`src/rtl/tile_pkg.sv`:
```
// Shared types and constants for the tile scheduler and its tile_writer peer.
// Holds the default frame/tile geometry, framebuffer layout constants, the
// tile-origin payload struct and the state enums of the three scheduler FSMs.
package tile_pkg;

  localparam int unsigned TILE_W_DEF   = 32;
  localparam int unsigned TILE_H_DEF   = 32;
  localparam int unsigned SCREEN_W_DEF = 640;
  localparam int unsigned SCREEN_H_DEF = 480;

  localparam int unsigned COORD_W = 16;
  localparam int unsigned PERF_W  = 32;

  // Framebuffer layout, shared with tile_writer (16-bit pixels).
  localparam logic [31:0] FB_BASE      = 32'h0000_0000;
  localparam int unsigned BYTES_PER_PX = 2;
  localparam int unsigned FB_STRIDE    = SCREEN_W_DEF * BYTES_PER_PX;

  typedef logic [COORD_W-1:0] coord_t;

  // Tile origin in pixels.
  typedef struct packed {
    coord_t px;
    coord_t py;
  } tile_org_t;

  typedef enum logic [1:0] {
    F_IDLE = 2'd0,
    F_RUN  = 2'd1,
    F_DONE = 2'd2
  } frame_state_t;

  typedef enum logic [1:0] {
    R_IDLE  = 2'd0,
    R_ISSUE = 2'd1,
    R_WAIT  = 2'd2
  } rast_state_t;

  typedef enum logic [1:0] {
    W_IDLE  = 2'd0,
    W_ISSUE = 2'd1,
    W_WAIT  = 2'd2
  } wr_state_t;

endpackage

```
`src/rtl/tile_scheduler_if.sv`:
```
// Handshake bundle between tile_scheduler and its environment:
//   frame_start/frame_busy/frame_done   frame-level command handshake
//   rast_*                               rasterizer start/done + tile origin
//   wr_*                                 tile_writer start/done + tile origin
//   perf_stall_cycles                    rasterizer stall counter
// master = scheduler side, slave = frame logic / rasterizer / tile_writer side.
interface tile_scheduler_if;
  import tile_pkg::*;

  logic              frame_start;
  logic              frame_busy;
  logic              frame_done;
  logic              rast_start;
  logic              rast_done;
  coord_t            rast_tile_px;
  coord_t            rast_tile_py;
  logic              rast_buf_sel;
  logic              wr_start;
  logic              wr_done;
  coord_t            wr_tile_px;
  coord_t            wr_tile_py;
  logic              wr_buf_sel;
  logic [PERF_W-1:0] perf_stall_cycles;

  modport master (
    input  frame_start, rast_done, wr_done,
    output frame_busy, frame_done,
           rast_start, rast_tile_px, rast_tile_py, rast_buf_sel,
           wr_start, wr_tile_px, wr_tile_py, wr_buf_sel,
           perf_stall_cycles
  );

  modport slave (
    output frame_start, rast_done, wr_done,
    input  frame_busy, frame_done,
           rast_start, rast_tile_px, rast_tile_py, rast_buf_sel,
           wr_start, wr_tile_px, wr_tile_py, wr_buf_sel,
           perf_stall_cycles
  );

endinterface

```
`src/rtl/tile_scheduler_coord_counter.sv`:
```
// tile_coord_counter: row-major tile origin counter in pixel units.
// Ports:
//   clk, reset   clock, synchronous active-high reset
//   clear        restart at tile (0,0)
//   en           advance to the next tile (wraps to (0,0) after the last)
//   px, py       current tile origin (registered)
//   last_c       current tile is the last tile of the frame
module tile_coord_counter
  import tile_pkg::*;
#(
  parameter int unsigned SCREEN_W = SCREEN_W_DEF,
  parameter int unsigned SCREEN_H = SCREEN_H_DEF,
  parameter int unsigned TILE_W   = TILE_W_DEF,
  parameter int unsigned TILE_H   = TILE_H_DEF
) (
  input  logic   clk,
  input  logic   reset,
  input  logic   clear,
  input  logic   en,
  output coord_t px,
  output coord_t py,
  output logic   last_c
);

  localparam coord_t X_LAST = COORD_W'(SCREEN_W - TILE_W);
  localparam coord_t Y_LAST = COORD_W'(SCREEN_H - TILE_H);

  logic x_wrap;

  assign x_wrap = (px == X_LAST);
  assign last_c = x_wrap && (py == Y_LAST);

  // Step X by one tile; on X wrap step Y; after the last tile return to origin.
  always_ff @(posedge clk) begin
    if (reset || clear) begin
      px <= '0;
      py <= '0;
    end else if (en) begin
      if (x_wrap) begin
        px <= '0;
        py <= last_c ? '0 : py + COORD_W'(TILE_H);
      end else begin
        px <= px + COORD_W'(TILE_W);
      end
    end
  end

endmodule

```
`src/rtl/tile_scheduler.sv`:
```
// tile_scheduler: walks one frame as a raster of tiles, handing origins to the
// rasterizer and tile_writer and ping-ponging two tile buffers so that
// rasterizing tile N+1 overlaps the writeback of tile N.
// Ports:
//   clk, reset   clock, synchronous active-high reset (abandons any frame)
//   bus          tile_scheduler_if.master (frame, rasterizer, writer handshakes)
// Build option:
//   TILE_SCHED_PERF_EN  when defined, perf_stall_cycles counts cycles in which
//                       the rasterizer is idle with tiles left but both buffers
//                       are unavailable; otherwise the output is tied to 0.
module tile_scheduler
  import tile_pkg::*;
#(
  parameter int unsigned SCREEN_W = SCREEN_W_DEF,
  parameter int unsigned SCREEN_H = SCREEN_H_DEF,
  parameter int unsigned TILE_W   = TILE_W_DEF,
  parameter int unsigned TILE_H   = TILE_H_DEF
) (
  input logic             clk,
  input logic             reset,
  tile_scheduler_if.master bus
);

  frame_state_t f_state, f_next;
  rast_state_t  r_state, r_next;
  wr_state_t    w_state, w_next;

  logic       frame_busy_q, frame_busy_d;
  logic       frame_done_q, frame_done_d;
  logic       rast_start_q, rast_start_d;
  logic       wr_start_q,   wr_start_d;
  coord_t     rast_px_q, rast_py_q;
  coord_t     wr_px_q,   wr_py_q;
  logic       rbuf, wbuf;
  logic [1:0] full;
  logic       all_rast;
  tile_org_t  buf_org [2];

  coord_t cnt_px, cnt_py;
  logic   cnt_last_c;

  logic frame_accept, wr_on_rbuf, rast_blocked, rast_eligible;
  logic rast_go, rast_fin, wr_go, wr_fin;

  // Handshake qualifiers; done pulses outside the WAIT states are ignored.
  assign frame_accept  = (f_state == F_IDLE) && bus.frame_start;
  assign wr_on_rbuf    = (w_state != W_IDLE) && (wbuf == rbuf);
  assign rast_blocked  = full[rbuf] || wr_on_rbuf;
  assign rast_eligible = (f_state == F_RUN) && !all_rast && (r_state == R_IDLE);
  assign rast_go       = rast_eligible && !rast_blocked;
  assign rast_fin      = (r_state == R_WAIT) && bus.rast_done;
  assign wr_go         = (w_state == W_IDLE) && full[wbuf];
  assign wr_fin        = (w_state == W_WAIT) && bus.wr_done;

  tile_coord_counter #(
    .SCREEN_W(SCREEN_W),
    .SCREEN_H(SCREEN_H),
    .TILE_W  (TILE_W),
    .TILE_H  (TILE_H)
  ) u_coord (
    .clk   (clk),
    .reset (reset),
    .clear (frame_accept),
    .en    (rast_fin),
    .px    (cnt_px),
    .py    (cnt_py),
    .last_c(cnt_last_c)
  );

  // Frame FSM: busy while running, done pulses as it enters F_DONE.
  always_comb begin
    f_next       = f_state;
    frame_busy_d = frame_busy_q;
    frame_done_d = 1'b0;
    case (f_state)
      F_IDLE: begin
        if (bus.frame_start) begin
          f_next       = F_RUN;
          frame_busy_d = 1'b1;
        end
      end
      F_RUN: begin
        if (all_rast && (full == 2'b00) && (w_state == W_IDLE)) begin
          f_next       = F_DONE;
          frame_busy_d = 1'b0;
          frame_done_d = 1'b1;
        end
      end
      F_DONE:  f_next = F_IDLE;
      default: f_next = F_IDLE;
    endcase
  end

  always_ff @(posedge clk) begin
    if (reset) begin
      f_state      <= F_IDLE;
      frame_busy_q <= 1'b0;
      frame_done_q <= 1'b0;
    end else begin
      f_state      <= f_next;
      frame_busy_q <= frame_busy_d;
      frame_done_q <= frame_done_d;
    end
  end

  // Raster FSM: rast_start is high for the single R_ISSUE cycle.
  always_comb begin
    r_next       = r_state;
    rast_start_d = 1'b0;
    case (r_state)
      R_IDLE: begin
        if (rast_go) begin
          r_next       = R_ISSUE;
          rast_start_d = 1'b1;
        end
      end
      R_ISSUE: r_next = R_WAIT;
      R_WAIT:  if (bus.rast_done) r_next = R_IDLE;
      default: r_next = R_IDLE;
    endcase
  end

  // Raster datapath: origins latched at issue, buffer flips on completion.
  always_ff @(posedge clk) begin
    if (reset) begin
      r_state      <= R_IDLE;
      rast_start_q <= 1'b0;
      rast_px_q    <= '0;
      rast_py_q    <= '0;
      rbuf         <= 1'b0;
      all_rast     <= 1'b0;
      buf_org[0]   <= '0;
      buf_org[1]   <= '0;
    end else begin
      r_state      <= r_next;
      rast_start_q <= rast_start_d;
      if (frame_accept) begin
        rbuf     <= 1'b0;
        all_rast <= 1'b0;
      end
      if (rast_go) begin
        rast_px_q     <= cnt_px;
        rast_py_q     <= cnt_py;
        buf_org[rbuf] <= '{px: cnt_px, py: cnt_py};
      end
      if (rast_fin) begin
        rbuf <= ~rbuf;
        if (cnt_last_c) all_rast <= 1'b1;
      end
    end
  end

  // Buffer ownership; a simultaneous set and clear always hit different bits.
  always_ff @(posedge clk) begin
    if (reset || frame_accept) begin
      full <= 2'b00;
    end else begin
      if (rast_fin) full[rbuf] <= 1'b1;
      if (wr_fin)   full[wbuf] <= 1'b0;
    end
  end

  // Writer FSM: drains buffers strictly in rasterization order.
  always_comb begin
    w_next     = w_state;
    wr_start_d = 1'b0;
    case (w_state)
      W_IDLE: begin
        if (wr_go) begin
          w_next     = W_ISSUE;
          wr_start_d = 1'b1;
        end
      end
      W_ISSUE: w_next = W_WAIT;
      W_WAIT:  if (bus.wr_done) w_next = W_IDLE;
      default: w_next = W_IDLE;
    endcase
  end

  always_ff @(posedge clk) begin
    if (reset) begin
      w_state    <= W_IDLE;
      wr_start_q <= 1'b0;
      wr_px_q    <= '0;
      wr_py_q    <= '0;
      wbuf       <= 1'b0;
    end else begin
      w_state    <= w_next;
      wr_start_q <= wr_start_d;
      if (frame_accept) wbuf <= 1'b0;
      if (wr_go) begin
        wr_px_q <= buf_org[wbuf].px;
        wr_py_q <= buf_org[wbuf].py;
      end
      if (wr_fin) wbuf <= ~wbuf;
    end
  end

`ifdef TILE_SCHED_PERF_EN
  logic [PERF_W-1:0] perf_q;

  // Saturating stall counter, restarted on each accepted frame.
  always_ff @(posedge clk) begin
    if (reset || frame_accept) begin
      perf_q <= '0;
    end else if (rast_eligible && rast_blocked && (perf_q != '1)) begin
      perf_q <= perf_q + PERF_W'(1);
    end
  end

  assign bus.perf_stall_cycles = perf_q;
`else
  assign bus.perf_stall_cycles = '0;
`endif

  assign bus.frame_busy   = frame_busy_q;
  assign bus.frame_done   = frame_done_q;
  assign bus.rast_start   = rast_start_q;
  assign bus.rast_tile_px = rast_px_q;
  assign bus.rast_tile_py = rast_py_q;
  assign bus.rast_buf_sel = rbuf;
  assign bus.wr_start     = wr_start_q;
  assign bus.wr_tile_px   = wr_px_q;
  assign bus.wr_tile_py   = wr_py_q;
  assign bus.wr_buf_sel   = wbuf;

endmodule

```
`src/flat_wrapper.sv`:
```
// flat-port wrapper written by rule: the top's interface ports become plain ports
module tile_scheduler_flat import tile_pkg::*;
#(
  parameter int unsigned SCREEN_W = SCREEN_W_DEF,
  parameter int unsigned SCREEN_H = SCREEN_H_DEF,
  parameter int unsigned TILE_W   = TILE_W_DEF,
  parameter int unsigned TILE_H   = TILE_H_DEF
)
  (clk, reset, bus_frame_start, bus_rast_done, bus_wr_done, bus_frame_busy, bus_frame_done, bus_rast_start, bus_rast_tile_px, bus_rast_tile_py, bus_rast_buf_sel, bus_wr_start, bus_wr_tile_px, bus_wr_tile_py, bus_wr_buf_sel, bus_perf_stall_cycles);
  tile_scheduler_if bus_i ();
  input logic clk;
  input logic reset;
  input wire logic [$bits(bus_i.frame_start)-1:0] bus_frame_start;
  input wire logic [$bits(bus_i.rast_done)-1:0] bus_rast_done;
  input wire logic [$bits(bus_i.wr_done)-1:0] bus_wr_done;
  output wire logic [$bits(bus_i.frame_busy)-1:0] bus_frame_busy;
  output wire logic [$bits(bus_i.frame_done)-1:0] bus_frame_done;
  output wire logic [$bits(bus_i.rast_start)-1:0] bus_rast_start;
  output wire logic [$bits(bus_i.rast_tile_px)-1:0] bus_rast_tile_px;
  output wire logic [$bits(bus_i.rast_tile_py)-1:0] bus_rast_tile_py;
  output wire logic [$bits(bus_i.rast_buf_sel)-1:0] bus_rast_buf_sel;
  output wire logic [$bits(bus_i.wr_start)-1:0] bus_wr_start;
  output wire logic [$bits(bus_i.wr_tile_px)-1:0] bus_wr_tile_px;
  output wire logic [$bits(bus_i.wr_tile_py)-1:0] bus_wr_tile_py;
  output wire logic [$bits(bus_i.wr_buf_sel)-1:0] bus_wr_buf_sel;
  output wire logic [$bits(bus_i.perf_stall_cycles)-1:0] bus_perf_stall_cycles;
  assign bus_i.frame_start = bus_frame_start;
  assign bus_i.rast_done = bus_rast_done;
  assign bus_i.wr_done = bus_wr_done;
  assign bus_frame_busy = bus_i.frame_busy;
  assign bus_frame_done = bus_i.frame_done;
  assign bus_rast_start = bus_i.rast_start;
  assign bus_rast_tile_px = bus_i.rast_tile_px;
  assign bus_rast_tile_py = bus_i.rast_tile_py;
  assign bus_rast_buf_sel = bus_i.rast_buf_sel;
  assign bus_wr_start = bus_i.wr_start;
  assign bus_wr_tile_px = bus_i.wr_tile_px;
  assign bus_wr_tile_py = bus_i.wr_tile_py;
  assign bus_wr_buf_sel = bus_i.wr_buf_sel;
  assign bus_perf_stall_cycles = bus_i.perf_stall_cycles;
  tile_scheduler #(.SCREEN_W(SCREEN_W), .SCREEN_H(SCREEN_H), .TILE_W(TILE_W), .TILE_H(TILE_H)) u_core (.clk(clk), .reset(reset), .bus(bus_i));
endmodule
```
`config.mk`:
```
export PLATFORM = asap7
export DESIGN_NAME = tile_scheduler_flat
export DESIGN_NICKNAME = d
export VERILOG_FILES = /design/src/rtl/tile_pkg.sv /design/src/rtl/tile_scheduler_if.sv /design/src/rtl/tile_scheduler_coord_counter.sv /design/src/rtl/tile_scheduler.sv /design/src/flat_wrapper.sv
export SDC_FILE = /design/constraint.sdc
export NUM_CORES = 1
export LEC_CHECK = 0
export BUFFER_PORTS_ARGS = -buffer_cell BUFx2_ASAP7_75t_R
export CAP_MARGIN = 25
export CORE_ASPECT_RATIO = 1.1
export CORE_MARGIN = 1
export CORE_UTILIZATION = 45
export CORNER = BC
export DETAILED_ROUTE_END_ITERATION = 16
export HOLD_SLACK_MARGIN = 6.0
export PLACE_DENSITY = 0.75
export SLEW_MARGIN = 20
export SYNTH_ARGS = -nofsm -noshare
export SYNTH_HDL_FRONTEND = slang
export SYNTH_SLANG_ARGS = --single-unit
```
`constraint.sdc`:
```
# times in ps, capacitances in fF
create_clock -name clk -period 220 [get_ports clk]
set_clock_uncertainty 10 [all_clocks]
set_input_delay 55 -clock clk [delete_from_list [all_inputs] [get_ports clk]]
set_output_delay 55 -clock clk [all_outputs]
set_load 5 [all_outputs]
```
==> flow_summary.toml <==
[final_layout]
diodes = 0
finalInstanceArea_um2 = 94.9
stdcell_count = 835
utilization = 0.524
final_common_cell = "DFFHQNx1"
layout_common_cells = "DFFHQNx1, OAI21x1, INVx1"
area_growth_pct = 14.5
nets = 723
final_layout_size_suffix_gt1_frac = 0.311

[floorplanning]
core-area_um2 = 181
die_area_um2 = 243
start_util = 0.458
fp.dieH_um = 16.2
io-pin-count = 107
die_w_um = 14.9
row_count = 52

[detailed_routing]
drtIter0Drc = 69
num_vias = 5473
wl_m3_um = 771
m2Wirelength_um = 572
viasPerCell = 6.55
first_pass_iters = 3
wirelength_um = 1550
drc_errors = 0
wire_per_inst_um = 1.85
ant_nets = 0
wl_m4_um = 132

[timing]
setup_viol = 0
period_share = 0.962
fin_hold_ws_ps = 9.13
drv_slew = 0
max_freq_mhz = 4730
tightest_slew_ps = 56.6
relSlewSlack = 0.823
hold_violations = 0
period_minus_slack_ps = 212
rsz0062_at_grt = "no"

[cts]
numCtsBuffers = 17
cts_tree = "done"
clockBufferDepth = 2
clock-root-buffer = "BUFx4"
clkTransAtPathRegs_ps = 10
clock_latency_ps = 62
clkSinkCount = 125
htreeDepth = 4

[placement]
place.gp.congestion = 0.542
dp.final_hpwl_um = 1100
placed_area_um2 = 88.8
dp.cells = 796
port_buffers = 54

[setup_path]
arrival_ps = 250
crit_family = "simple AND/OR/NAND/NOR gates"
crit_chain = "BUFx3, BUFx3, AOI21x1, OR3x1, NOR3x1, BUFx6f, OR3x1, OAI21x1"
r2r-end = "u_core.buf_org[1][28]"
path_buf_inv = 3
crit_path_end = "u_core.buf_org[1][28]"
r2r_start = "u_core.bus.wr_buf_sel"
start_kind = "register"
crit_type = "register to register"
r2r_setup_slack_ps = 8
critical_path.slowest_cell = "DFFHQNx1"
crit_fanout = 22
worstPathRequired_ps = 258
cp_slowest_stage_delay_ps = 41
cp_num_cells = 8
rr_worst_depth = 8
crit_start = "u_core.bus.wr_buf_sel"
crit_path_end_kind = "register"

[logic_synthesis]
seq_area_frac_synth = 0.440
post_synth.cell_area_avg_um2 = 0.128
yosys_warnings = 1
synth_seq_cells = 125
synth.distinct_cells = 30
syn_inst = 648
synth.cell_area_um2 = 82.9

[flow_run]
maxCapViolations = 0

[power_and_ir_drop]
powerDensity_mw_per_mm2 = 21800
p_seq_frac = 0.439
p_leak_uw = 0.0627
clkPwrFrac = 0.458
switching_share = 0.244
power_uw = 2070
comb_power_share = 0.103
peakVddDrop_v = 0.00673
internal-power_uw = 1570
switchingPower_uw = 505

[global_route]
globalRouteTotalUtil = 0.0803
grt_pass1_wl_um = 2490
grt_pass1_vias = 5257
grt_overflow = 0
grt_max_degree = 44

[min_path]
whs_path_depth = 2
hp-class = "input pin to register"

[outcome]
status = "completed"
registers in the layout, indices dropped and copies added, names as in the netlist, 2 cells and up:
| name | count |
|---|---|
| u_core.buf_org | 44 |
| u_core.bus.rast_tile_px | 11 |
| u_core.bus.rast_tile_py | 11 |
| u_core.bus.wr_tile_px | 11 |
| u_core.bus.wr_tile_py | 11 |
| u_core.f_state | 2 |
| u_core.full | 2 |
| u_core.r_state | 2 |
| u_core.u_coord.px | 11 |
| u_core.u_coord.py | 11 |
| u_core.w_state | 2 |
worst register-to-register path: stages, from the launching register on:
cell and delay [ps]:
DFFHQNx1 41, BUFx3 18, BUFx3 17, AOI21x1 11
OR3x1 23, NOR3x1 18, BUFx6f 21, OR3x1 33
OAI21x1 7
synth_stat cells, drive strengths merged:
master  count  area share
AND3       18       0.019
AOI211      1      0.0021
OR3        61       0.064
TIELO       1     0.00053
AOI21      20       0.028
NAND2      43       0.045
AO221       1      0.0018
NOR3        2      0.0039
XNOR2       3      0.0058
BUF       108       0.098
AND2       11       0.012
NOR2        6      0.0063
DFFHQN    125        0.44
XOR2        4      0.0077
AO21       18       0.019
OR2        28       0.030
NAND3       1      0.0019
OR4         3      0.0037
OR5         8       0.011
INV        68       0.036
OA21        7      0.0086
AND5        2      0.0028
OAI21      72        0.10
OA211      31       0.044
AND4        6      0.0074
stage by stage:
step | setup slack [ps] | TNS (ps)
6_report | 8.36 | 0
5_1_grt | 1.29 | 0
4_1_cts | 2.75 | 0
3_5_place_dp | -11.8 | -25.5
3_3_place_gp | -10.7 | -16.9
2_1_floorplan | 1.03 | 0
routing by layer:
metal,up-vias,global-route usage,part of all wire
M4,77,0.0307,0.085
M2,2912,0.167,0.37
M3,304,0.162,0.50
M1,2180,-,-
M5,0,0.0318,0.046
M6,0,0,0
M7,-,0,0
area by class of cell:
type / instances / area (µm²)
clock buffer: 29 / 4.94
clock inverter: 3 / 0.219
fill: 961 / 86.3
inverter: 68 / 2.99
multi-input combinational: 346 / 35.3
sequential: 125 / 36.5
tap: 104 / 3.03
tie: 52 / 2.27
timing repair buffer: 108 / 9.67
cell families (layout without fill, tap and decap cells):
kind of cell,after synthesis,count (layout),synth area share
buffers and inverters,176,208,0.134
xor gates and xnor gates,7,7,0.0135
AOI/OAI and AO/OA,150,150,0.205
other,1,52,0.000528
and+or+nand+nor,189,189,0.208
DFF,125,125,0.440
worst min path at each step:
stage / to / slack, ps / startpoint
after floorplan: u_core.bus.rast_tile_px[5] / 25 / u_core.bus.rast_tile_px[5]
after global placement: u_core.bus.rast_tile_py[15] / 26 / u_core.bus.rast_tile_py[15]
after detailed placement: u_core.bus.rast_tile_px[13] / 26 / u_core.bus.rast_tile_px[13]
after CTS: u_core.r_state[1] / 8 / reset
after global routing: u_core.r_state[1] / 6 / reset
final: u_core.r_state[1] / 9 / reset
repair_timing:
| action | CTS | global route |
|---|---|---|
| resized for setup | 6 | 1 |
| hold buffers | 1 | 0 |
| cloned | 1 | 0 |
| setup buffers | 2 | 3 |
| setup endpoints to repair | 1 | 1 |
| endpoints found under the hold margin | 1 | 0 |
power groups by stage:
| stage | clock network (µW) | registers, µW | logic (µW) |
|---|---|---|---|
| after floorplan | 0 | 933 | 191 |
| after global placement | 0 | 935 | 211 |
| after detailed placement | 0 | 935 | 212 |
| after CTS | 955 | 910 | 213 |
| after global routing | 982 | 910 | 223 |
| final | 949 | 909 | 213 |
Note: power is estimated with default switching activity, not from simulation.
